<file path="src/rtl/btn_pkg.sv">
// Shared definitions for the push-button debouncer: FSM state encoding and
// default timing constants for a 25 MHz pixel clock.
package btn_pkg;

   typedef enum logic [1:0] {
      IDLE      = 2'd0,
      PRESS_CHK = 2'd1,
      HELD      = 2'd2,
      REL_CHK   = 2'd3
   } btn_state_t;

   localparam int DEF_DEBOUNCE_CYCLES = 500_000;     // 20 ms
   localparam int DEF_REPEAT_EN       = 1;
   localparam int DEF_REPEAT_DELAY    = 12_500_000;  // 0.5 s
   localparam int DEF_REPEAT_PERIOD   = 5_000_000;   // 0.2 s
   localparam int DEF_CNT_W           = 24;

endpackage

</file>
<file path="src/rtl/debounce_channel.sv">
// One button channel: 2-FF synchroniser, bounce filter FSM with registered
// press pulse and debounced level, plus optional auto-repeat while held.
module debounce_channel
   import btn_pkg::*;
#(
   parameter int DEBOUNCE_CYCLES = DEF_DEBOUNCE_CYCLES,
   parameter int REPEAT_EN       = DEF_REPEAT_EN,
   parameter int REPEAT_DELAY    = DEF_REPEAT_DELAY,
   parameter int REPEAT_PERIOD   = DEF_REPEAT_PERIOD,
   parameter int CNT_W           = DEF_CNT_W
) (
   input  logic vgaclk,
   input  logic rst,
   input  logic btn,
   output logic pulse,
   output logic lvl
);

   localparam logic [CNT_W-1:0] DEB_LAST = CNT_W'(DEBOUNCE_CYCLES - 1);
   localparam logic [CNT_W-1:0] DLY_LAST = CNT_W'(REPEAT_DELAY - 1);
   localparam logic [CNT_W-1:0] PER_LAST = CNT_W'(REPEAT_PERIOD - 1);

   btn_state_t       state;
   logic             sync1;
   logic             s;
   logic [CNT_W-1:0] cnt;
   logic [CNT_W-1:0] rcnt;
   logic             rep_later;  // 0 until the first repeat pulse of a press

   // NOTE: every register here, synchroniser included, uses <= so all
   // stages sample the values from before the edge.
   always_ff @(posedge vgaclk) begin
      if (rst) begin
         sync1     <= 1'b0;
         s         <= 1'b0;
         state     <= IDLE;
         cnt       <= '0;
         rcnt      <= '0;
         rep_later <= 1'b0;
         pulse     <= 1'b0;
         lvl       <= 1'b0;
      end else begin
         sync1 <= btn;
         s     <= sync1;
         pulse <= 1'b0;
         case (state)
            IDLE: begin
               if (s) begin
                  state <= PRESS_CHK;
                  cnt   <= '0;
               end
            end
            PRESS_CHK: begin
               if (!s) begin
                  state <= IDLE;
               end else if (cnt == DEB_LAST) begin
                  state     <= HELD;
                  pulse     <= 1'b1;
                  lvl       <= 1'b1;
                  rcnt      <= '0;
                  rep_later <= 1'b0;
               end else begin
                  cnt <= cnt + 1'b1;
               end
            end
            HELD: begin
               // A release candidate freezes rcnt so a glitch resumes the schedule.
               if (!s) begin
                  state <= REL_CHK;
                  cnt   <= '0;
               end else if (REPEAT_EN != 0) begin
                  if (rcnt == (rep_later ? PER_LAST : DLY_LAST)) begin
                     pulse     <= 1'b1;
                     rcnt      <= '0;
                     rep_later <= 1'b1;
                  end else begin
                     rcnt <= rcnt + 1'b1;
                  end
               end
            end
            REL_CHK: begin
               if (s) begin
                  state <= HELD;
               end else if (cnt == DEB_LAST) begin
                  state <= IDLE;
                  lvl   <= 1'b0;
               end else begin
                  cnt <= cnt + 1'b1;
               end
            end
            default: state <= IDLE;
         endcase
      end
   end

endmodule

</file>
<file path="src/rtl/btn_debounce.sv">
// Two independent debounced button channels feeding the picture selector
// with single-cycle press pulses and debounced levels.
module btn_debounce
   import btn_pkg::*;
#(
   parameter int DEBOUNCE_CYCLES = DEF_DEBOUNCE_CYCLES,
   parameter int REPEAT_EN       = DEF_REPEAT_EN,
   parameter int REPEAT_DELAY    = DEF_REPEAT_DELAY,
   parameter int REPEAT_PERIOD   = DEF_REPEAT_PERIOD,
   parameter int CNT_W           = DEF_CNT_W
) (
   input  logic vgaclk,
   input  logic rst,
   input  logic btn1,
   input  logic btn2,
   output logic btn1_de,
   output logic btn2_de,
   output logic btn1_lvl,
   output logic btn2_lvl
);

   debounce_channel #(
      .DEBOUNCE_CYCLES (DEBOUNCE_CYCLES),
      .REPEAT_EN       (REPEAT_EN),
      .REPEAT_DELAY    (REPEAT_DELAY),
      .REPEAT_PERIOD   (REPEAT_PERIOD),
      .CNT_W           (CNT_W)
   ) u_ch1 (
      .vgaclk (vgaclk),
      .rst    (rst),
      .btn    (btn1),
      .pulse  (btn1_de),
      .lvl    (btn1_lvl)
   );

   debounce_channel #(
      .DEBOUNCE_CYCLES (DEBOUNCE_CYCLES),
      .REPEAT_EN       (REPEAT_EN),
      .REPEAT_DELAY    (REPEAT_DELAY),
      .REPEAT_PERIOD   (REPEAT_PERIOD),
      .CNT_W           (CNT_W)
   ) u_ch2 (
      .vgaclk (vgaclk),
      .rst    (rst),
      .btn    (btn2),
      .pulse  (btn2_de),
      .lvl    (btn2_lvl)
   );

endmodule

</file>
<file path="config.mk">
export PLATFORM = ihp-sg13g2
export DESIGN_NAME = btn_debounce
export DESIGN_NICKNAME = d
export VERILOG_FILES = /design/src/rtl/btn_pkg.sv /design/src/rtl/debounce_channel.sv /design/src/rtl/btn_debounce.sv
export SDC_FILE = /design/constraint.sdc
export NUM_CORES = 1
export LEC_CHECK = 0
export BUFFER_PORTS_ARGS = -buffer_cell sg13g2_buf_1
export CAP_MARGIN = 25
export CELL_PAD_IN_SITES_DETAIL_PLACEMENT = 1
export CELL_PAD_IN_SITES_GLOBAL_PLACEMENT = 2
export CORE_MARGIN = 35
export CORE_UTILIZATION = 43
export CTS_CLUSTER_DIAMETER = 30
export DETAILED_ROUTE_END_ITERATION = 10
export HOLD_SLACK_MARGIN = 0.03
export PLACE_DENSITY_LB_ADDON = 0.1
export SETUP_SLACK_MARGIN = 0.02
export SKIP_LAST_GASP = 1
export SLEW_MARGIN = 20
export SYNTH_ARGS = -nofsm -noshare
export SYNTH_HDL_FRONTEND = slang
export SYNTH_SLANG_ARGS = --single-unit
</file>
<file path="constraint.sdc">
create_clock -name vgaclk -period 1.6 [get_ports vgaclk]
set_input_delay 0 -clock vgaclk [delete_from_list [all_inputs] [get_ports vgaclk]]
set_output_delay 0 -clock vgaclk [all_outputs]
set_load 0.005 [all_outputs]
</file>
### Word level (Yosys, flattened, before mapping)

Cells that the tools add are included.
Widths: inputs -> output; s select.

* $add $sub $neg: 4
* equality and inequality tests: 30
* mux-type cells: 66
* reduce and logical (&&, ||, !) cells: 16

Operators with widths (number)
* $mux 24: 20
* $pmux 24 s4: 2
* $add 24x1->24 const B: 4
* $pmux 24 s2: 2
* $eq 24x19->1 const B: 2
* $eq 24x24->1: 2
* $mux 2: 12
* $ne 2x1->1 const B: 12
* $reduce_and 4->1: 6
* $mux 1: 22
* $reduce_and 5->1: 4
* $pmux 2 s4: 2
* $pmux 1 s2: 6
* $eq 2x2->1 const B: 4
* $ne 2x2->1 const B: 4
* $reduce_bool 2->1: 4
* $ne 3x1->1 const B: 2
* $ne 3x3->1 const B: 2
* $eq 2x1->1 const B: 2
* $logic_not 2->1: 2

* register bits after elaboration: 110
* input port bits: 4
* output and inout bits: 4
* logic and storage cells: 132

### Longest topological paths before layout

Gate-level depths: netlist of the first run.

* depth in word-level cells: 5
* gate-level depth with buffers: 10
* mapped depth without buffers: 7

### Cells and area by module

A second synthesis of the first run with hierarchy kept.

* cells, all modules: 830
* area, all modules: 12860.4 µm²

By module, submodules not included
* debounce_channel (u_ch1): instances 1, cells an instance 460, area an instance 7045.3 µm², sequential area each 2694.4 µm²
* debounce_channel (u_ch2): instances 1, cells an instance 370, area an instance 5815.2 µm², sequential area each 2694.4 µm²

### Worst setup path after synthesis of the first run

Ideal clock, no wire load.

* path kind: register -> register
* from: register u_ch2.cnt[1]
* to: register u_ch2.rcnt[23]
* setup time: 0.120 ns
* arrival time: 1.359 ns
* data required time: 1.480 ns
* path slack: 0.121 ns
* stages on the path, launching flop included: 11
* path buffers: 3
* period minus slack after synthesis: 1.479 ns
* path through: dfrbpq_1 and4_1 nand3_1 buf_1 or4_1 buf_4 a21oi_2 buf_8 nand4_1 xor2_1 nor2_2

* cells in the longest elaborated chain, start to end: 3

Ends and longest elaborated chain
* from (decl): line debounce_channel.sv:26 `logic [CNT_W-1:0] cnt;`
* from (signal assigned): line debounce_channel.sv:63 `cnt <= cnt + 1'b1;`
* from (signal assigned): line debounce_channel.sv:88 `cnt <= cnt + 1'b1;`
* $eq 24x19->1: line debounce_channel.sv:56 `end else if (cnt == DEB_LAST) begin`
* $ne 2x1->1 (no source line)
* $reduce_and 4->1 (no source line)
* to (signal assigned): line debounce_channel.sv:77 `rcnt <= rcnt + 1'b1;`
* to (decl): line debounce_channel.sv:27 `logic [CNT_W-1:0] rcnt;`

Every way passes these cells.
A chain may end at the register's enable or synchronous reset.

### Worst setup path after layout of the first run

* from: register u_ch1.cnt[2]
* to: register u_ch1.rcnt[20]

* cells in the longest elaborated chain, start to end: 3

Ends and longest elaborated chain (line)
* from (decl): debounce_channel.sv:26
* from (signal assigned): debounce_channel.sv:63
* from (signal assigned): debounce_channel.sv:88
* $eq 24x19->1: debounce_channel.sv:56
* $ne 2x1->1 (no source line)
* $reduce_and 4->1 (no source line)
* to (signal assigned): debounce_channel.sv:77
* to (decl): debounce_channel.sv:27

Every way passes these cells.

==> metrics, run 1 <==
clk root buf buf_8; H-tree depth 4; Die Span X between 200 and 250 um; initial antenna violation count 0; DRT iter0 DRCs approximately 150; fin crit period 1.50 ns; die area 51,500 sq um; Clock Skews roughly 0.020 ns; RSZ-0062 raised after global routing true; n_taps 0; Clock Sinks 110; Die Ht about 230 um; power density over the cells 491 nW/um^2; CTS clk-pin slew, worst paths 0.03 ns; Tot GR Track Use 0.0456; dominant cells by area after synthesis dfrbpq_1 51%, nor2_1 7.9%, xor2_1 6.3%, xnor2_1 5.8%, nand3_1 3.3%; initial core utilization 0.447; P_int roughly 5.3 mW; largest area contributor in the netlist dfrbpq_1; Slew headroom 0.860; Routability Congestion approximately 0.46; Crit Path Category reg2reg; Clock Latency Late Sink 0.31 ns; Net Switching roughly 0.85 mW; worst path arrival time 1.69 ns; clock power share 0.372; antenna viol nets, final 0; final cycle utilization of the critical path 0.937; vias in the first global route between 4,000 and 5,000; area delta synth->final 17.4%; Post-synth top cells 115 x nor2_1, 110 x dfrbpq_1, 46 x nand2_1, 46 x xor2_1, 42 x xnor2_1; mux cell area share after synthesis 0.00342; DRC 0; Setup crit end kind register; core area between 20,000 and 25,000 sq um; failing checks max-fanout violations; register share of total power 0.611; final slew viol count 0; Final Hold Vio Count 0; post-synthesis simple-gate area fraction 0.290; Compound-Gate Fraction of Synth Area 0.0376; first-pass GRT wire length around 28 mm; Fin Hold WS between 0.2 and 0.25 ns; Yosys cell types 35; Filler cells approximately 1,600; Avg Inst Size Synth roughly 17 sq um; sequential fraction of the synthesis area 0.508; Congestion Overflow GR 0; Via density about 5.5; drt first pass iters 4; Inserted Clock Buffers 17; # diodes 0; crit path max fanout 6; Post-Syn Instances about 630; share of cells above drive strength 1 0.0695; synth warn 1; power consumption around 6 mW; clk buf depth 2; hpwl dp about 13 mm; TritonCTS clock tree done; Least-Margin Pin Slew roughly 0.35 ns; Combinational Power Share 0.017; Yosys top cell area share 0.508; largest net degree at the start of global routing 17; cell with the most instances after synthesis nor2_1; Routed WL per cell approximately 22 um; xor/xnor cell area share of the yosys netlist 0.120; switch share 0.139; LEAKAGE between 600 and 700 nW; Req. time, crit path approximately 1.8 ns; CP startpoint kind register; outcome finished with violations; Max VDD drop approximately 0.0059 V; final setup fails 0; Post-Route WL 17.2 mm; Synth Register Bits 110; Post-Syn Area approximately 11,000 sq um; pins over their fanout limit 1; largest family of logic cells by synthesized area simple AND/OR/NAND/NOR gates; min-delay worst type in2reg; prevailing post-synth register cell dfrbpq_1; Rows 40; number of port buffers 7; Vias roughly 4,400; io pins 8; fmax around 0.67 GHz; nets@finish a little under 800; maxcap violations 0
## what timing repair did
action / 4_1_cts / 5_1_grt
pin swaps: 1 / 13
gates resized for setup: 0 / 14
hold buffers: 3 / 0
endpoints found under the setup margin: 3 / 40
setup buffers: 1 / 8
hold endpoints to repair: 5 / 0
## state kept, by name (all words and copies together), names as in the netlist, 2 cells and up
| register | count |
|---|---|
| u_ch2.state | 2 |
| u_ch1.cnt | 24 |
| u_ch1.state | 2 |
| u_ch1.rcnt | 24 |
| u_ch2.rcnt | 24 |
| u_ch2.cnt | 24 |
## per-stage QoR
stage | cell area (sq um) | util | setup WS [ns] | TNS [ns] | std cells
2_1_floorplan | 11400 | - | 0.121 | 0 | 738
3_3_place_gp | 11500 | 0.486 | 0.0873 | 0 | 760
3_5_place_dp | 11500 | 0.486 | -0.00487 | -0.00487 | 760
4_1_cts | 12300 | 0.520 | 0.0314 | 0 | 783
5_1_grt | 12500 | 0.525 | -0.00000377 | -0.00000377 | 791
6_report | 12500 | 0.525 | 0.101 | 0 | 791
## layer usage
| layer | track usage | routed length, um | up-vias |
|---|---|---|---|
| Metal1 | - | - | 2432 |
| Metal2 | 0.115 | 9970 | 1916 |
| Metal3 | 0.0715 | 7180 | 24 |
| Metal4 | 0 | 96 | 0 |
| Metal5 | 0 | 0 | - |
## placed cells by master, fill, tap and decap left out, types with 15 or more instances in the layout
cell type,count
dfrbpq_1,106
nor2_1,114
nand4_1,29
xnor2_1,42
xor2_1,46
buf_16,16
a21oi_1,17
inv_1,21
nand3_1,38
tiehi,110
o21ai_1,15
buf_1,53
nand2_1,45
nor3_1,16
## cell type report
class	count	area, sq um	share of cell area
Clock buffer	17	749	0.0602
Clock inverter	2	10.9	0.000874
Inverter	19	103	0.00831
Multi-Input combinational cell	464	4820	0.387
Sequential cell	110	5400	0.433
Tie cell	110	798	0.0641
Timing Repair Buffer	69	577	0.0463
## worst max-delay path, stage by stage (launching register included)
cell and delay (ns):
dfrbpq_1 0.20, and4_1 0.22, nand2_1 0.15, or4_1 0.25, buf_2 0.11, a21oi_2 0.14
buf_1 0.11, nand2_1 0.06, xor2_1 0.11, nor2_1 0.06
## cell families after synthesis
kind of cell    Yosys count
mux                       2
xor+xnor                 88
compound gates           40
other cells               1
simple gates            334
flops                   110
buf+inv                  54
## final timing paths
path | cells past startpoint | slack (ns) | endpoint | startpoint
min reg2reg | 1 | 0.26 | u_ch2.s | u_ch2.sync1
min | 3 | 0.22 | u_ch1.sync1 | btn1
max | 9 | 0.10 | u_ch1.rcnt[20] | u_ch1.cnt[2]
max reg2reg | 9 | 0.10 | u_ch1.rcnt[20] | u_ch1.cnt[2]
## power groups by stage
| stage | combinational [mW] | clock (mW) | sequential, mW |
|---|---|---|---|
| 2_1_floorplan | 0.0695 | 0 | 3.77 |
| 3_3_place_gp | 0.0936 | 0 | 3.77 |
| 3_5_place_dp | 0.0944 | 0 | 3.77 |
| 4_1_cts | 0.0989 | 2.33 | 3.73 |
| 5_1_grt | 0.118 | 2.43 | 3.73 |
| 6_report | 0.102 | 2.27 | 3.74 |
No activity file was read; power rests on OpenSTA's default activity.
==> run 2: changes to the inputs <==
--- a/config.mk
+++ b/config.mk
@@ -20,4 +20,5 @@
 export SLEW_MARGIN = 20
 export SYNTH_ARGS = -nofsm -noshare
 export SYNTH_HDL_FRONTEND = slang
+export SYNTH_HIERARCHICAL = 1
 export SYNTH_SLANG_ARGS = --single-unit
==> run 2 against run 1 <==
The run still ends with max-fanout violations unresolved. Sequential share of layout area shrank 6.4 points. Via count grew 41%. Largest cell class is now multi-input gates. Wire length grew 44%. Utilization shrank 2.9 points. Sequential power is essentially flat. Highest routed layer unchanged. Fmax grew 1.5%. Die area grew 15%.
==> metrics, run 2 <==
Die Span X 243 um (+7.0%); dpl ws 0.0511 ns (+0.0560 ns); Metal4 wire length 477 um (+400%); Final Hold Vio Count 0 (unchanged); crit path max fanout 8 (+2); largest net degree at the start of global routing 17 (unchanged); Die Ht 243 um (+7.0%); initial core utilization 0.438 (-0.00918); nets@finish 996 (+25%); largest area contributor in the netlist dfrbpq_1; failing checks max-fanout violations; number of port buffers 7 (unchanged); # diodes 0 (unchanged); n_taps 0 (unchanged); Max VDD drop 0.0105 V (+77%); Yosys cell types 34 (-2.9%); first-pass GRT wire length 40.2 mm (+42%); Final Util 0.496 (-0.0286); DRT iter0 DRCs 331 (+120%); Finished Cell Area 14,600 sq um (+17%); Via density 6.23 (+13%); drt first pass iters 4 (unchanged); Vias 6,183 (+41%); dominant cells by area after synthesis dfrbpq_1 42%, nand4_1 4.7%, nor2_1 4.5%, mux2_1 4.4%, a21oi_1 4.2%; Post-Syn Instances 830 (+32%); final cycle utilization of the critical path 0.923 (-0.0140); Clock Skews 0.00835 ns (-0.0114 ns); power consumption 6.18 mW (+1.1%); Yosys top cell area share 0.419 (-0.0893); antenna viol nets, final 0 (unchanged); Post-Route WL 24.8 mm (+44%); Req. time, crit path 1.79 ns (about the same); hpwl dp 18.9 mm (+41%); Setup crit end kind register; RSZ-0062 raised after global routing true; CP bufs+invs 1 (-1); pins over their fanout limit 1 (unchanged); die area 59,000 sq um (+15%); Avg Inst Size Synth 15.5 sq um (-8.1%); DRC 0 (unchanged); CP max stage cell and4_1; area delta synth->final 13.4%; worst path arrival time 1.66 ns (-0.03 ns); Clock Sinks 110 (unchanged); DRT Metal2 WL 14.2 mm (+43%); clk buf depth 2 (unchanged); Post-synth top cells 110 x dfrbpq_1, 80 x nor2_1, 62 x nand2_1; final setup fails 0 (unchanged); sequential fraction of the synthesis area 0.419 (-0.0893); initial antenna violation count 0 (unchanged); synth warn 5 (+4); Setup WS post-layout 0.124 ns (+0.0225 ns); cell with the most instances after synthesis dfrbpq_1; io pins 8 (unchanged); outcome finished with violations; TritonCTS clock tree done; CP cell instances and4_1, and4_1, buf_2, nand4_1, a21oi_1, mux2_1; prevailing post-synth register cell dfrbpq_1; Inserted Clock Buffers 17 (unchanged); Fin Hold WS 0.0715 ns (-0.153 ns); commonest non-fill, non-tap cell in the layout tiehi; Crit Path Category reg2reg; Clock Latency Late Sink 0.31 ns (about the same); Largest stage delay, worst path 0.25 ns (about the same); Largest delay share family, worst path simple AND/OR/NAND/NOR gates; Synth Register Bits 110 (unchanged); Routed WL per cell 25.0 um (+15%); Placement Cell Area 13,700 sq um (+19%); Congestion Overflow GR 0 (unchanged); H-tree depth 4 (unchanged); power density over the cells 424 nW/um^2 (-14%); CP startpoint kind register; LEAKAGE 889 nW (+30%); Least-Margin Pin Slew 0.446 ns (+0.0950 ns); fmax 0.677 GHz (+1.5%); commonest cells after routing, fill and taps aside 110 x tiehi, 108 x dfrbpq_1, 79 x buf_1; Slew headroom 0.822 (-0.0379); Rows 45 (+13%); final slew viol count 0 (unchanged); clk root buf buf_8; Routability Congestion 0.465 (+0.65%); wire length on Metal3 10.1 mm (+41%); min-delay worst type in2reg; CTS clk-pin slew, worst paths 0.03 ns (about the same); share of cells above drive strength 1 0.0615 (-0.00804); fin crit period 1.48 ns (-0.0225 ns); most frequent CP cell and4_1; vias in the first global route 6,488 (+38%); Tot GR Track Use 0.0565 (+0.0109); Post-Syn Area 12,900 sq um (+21%); maxcap violations 0 (unchanged); core area 29,400 sq um (+24%)
==> run 2: cell types whose count changed in the layout (fill, tap and decap cells not counted), moves of 11 or more <==
cell | before | now
a21oi_1 | 17 | 58
a221oi_1 | 1 | 28
and2_1 | 9 | 31
buf_1 | 53 | 79
mux2_1 | 2 | 31
nand2_1 | 45 | 61
nand4_1 | 29 | 56
nor2_1 | 114 | 78
nor2b_1 | 8 | 19
nor3_1 | 16 | 29
o21ai_1 | 15 | 33
or2_1 | 5 | 17
xnor2_1 | 42 | 13
xor2_1 | 46 | 31
==> run 2: logic make-up after synthesis <==
family | synth area share
muxes | 0.0437
other | 0.00113
and+or+nand+nor | 0.316
buffers and inverters | 0.0714
xor gates and xnor gates | 0.0497
AOI/OAI and AO/OA | 0.0993
DFF | 0.419
==> run 2: final timing paths <==
path | from | end | slack [ns] | depth (start not counted)
setup / recovery | u_ch1/rcnt[0] | u_ch1/rcnt[23] | 0.12 | 6
hold / removal | rst | u_ch2/lvl | 0.07 | 3
setup reg to reg | u_ch1/rcnt[0] | u_ch1/rcnt[23] | 0.12 | 6
hold reg to reg | u_ch1/sync1 | u_ch1/s | 0.28 | 1
==> run 2: timing repair <==
action	CTS	global route
setup endpoints to repair	0	59
resized for setup	0	11
hold buffers	3	0
hold endpoints to repair	2	0
setup buffers	0	8
==> run 2: report_power, final <==
| part | internal [mW] | switching, mW | total [mW] |
|---|---|---|---|
| clock | 1.50 | 0.797 | 2.30 |
| sequential | 3.73 | 0.00649 | 3.74 |
| combinational | 0.0389 | 0.102 | 0.141 |
==> run 2: metal layers <==
metal | vias up | track usage | part of all wire
Metal1 | 3248 | - | -
Metal2 | 2839 | 0.147 | 0.57
Metal3 | 96 | 0.0854 | 0.41
Metal4 | 0 | 0.0000735 | 0.019
Metal5 | - | 0 | 0
==> run 2: per-stage QoR <==
| step | TNS (ns) | cells |
|---|---|---|
| 6_report | 0 | 992 |
| 3_5_place_dp | 0 | 962 |
| 2_1_floorplan | 0 | 938 |
| 5_1_grt | -0.00884 | 992 |
| 3_3_place_gp | 0 | 961 |
| 4_1_cts | 0 | 984 |
==> run 2: worst reg2reg max path, stage by stage (launching register included) <==
cell and delay [ns]:
dfrbpq_1 0.24, and4_1 0.25, and4_1 0.25, buf_2 0.16, nand4_1 0.14, a21oi_1 0.14, mux2_1 0.18
==> run 2: final cells by class <==
| cell class | count | area [sq um] |
|---|---|---|
| inverters | 24 | 131 |
| multi-input cells | 623 | 6570 |
| tie cells | 110 | 798 |
| flip-flops and latches | 110 | 5390 |
| clock buffers | 17 | 749 |
| fillers | 2038 | 14800 |
| repair buffers | 106 | 931 |
| clock inverters | 2 | 10.9 |
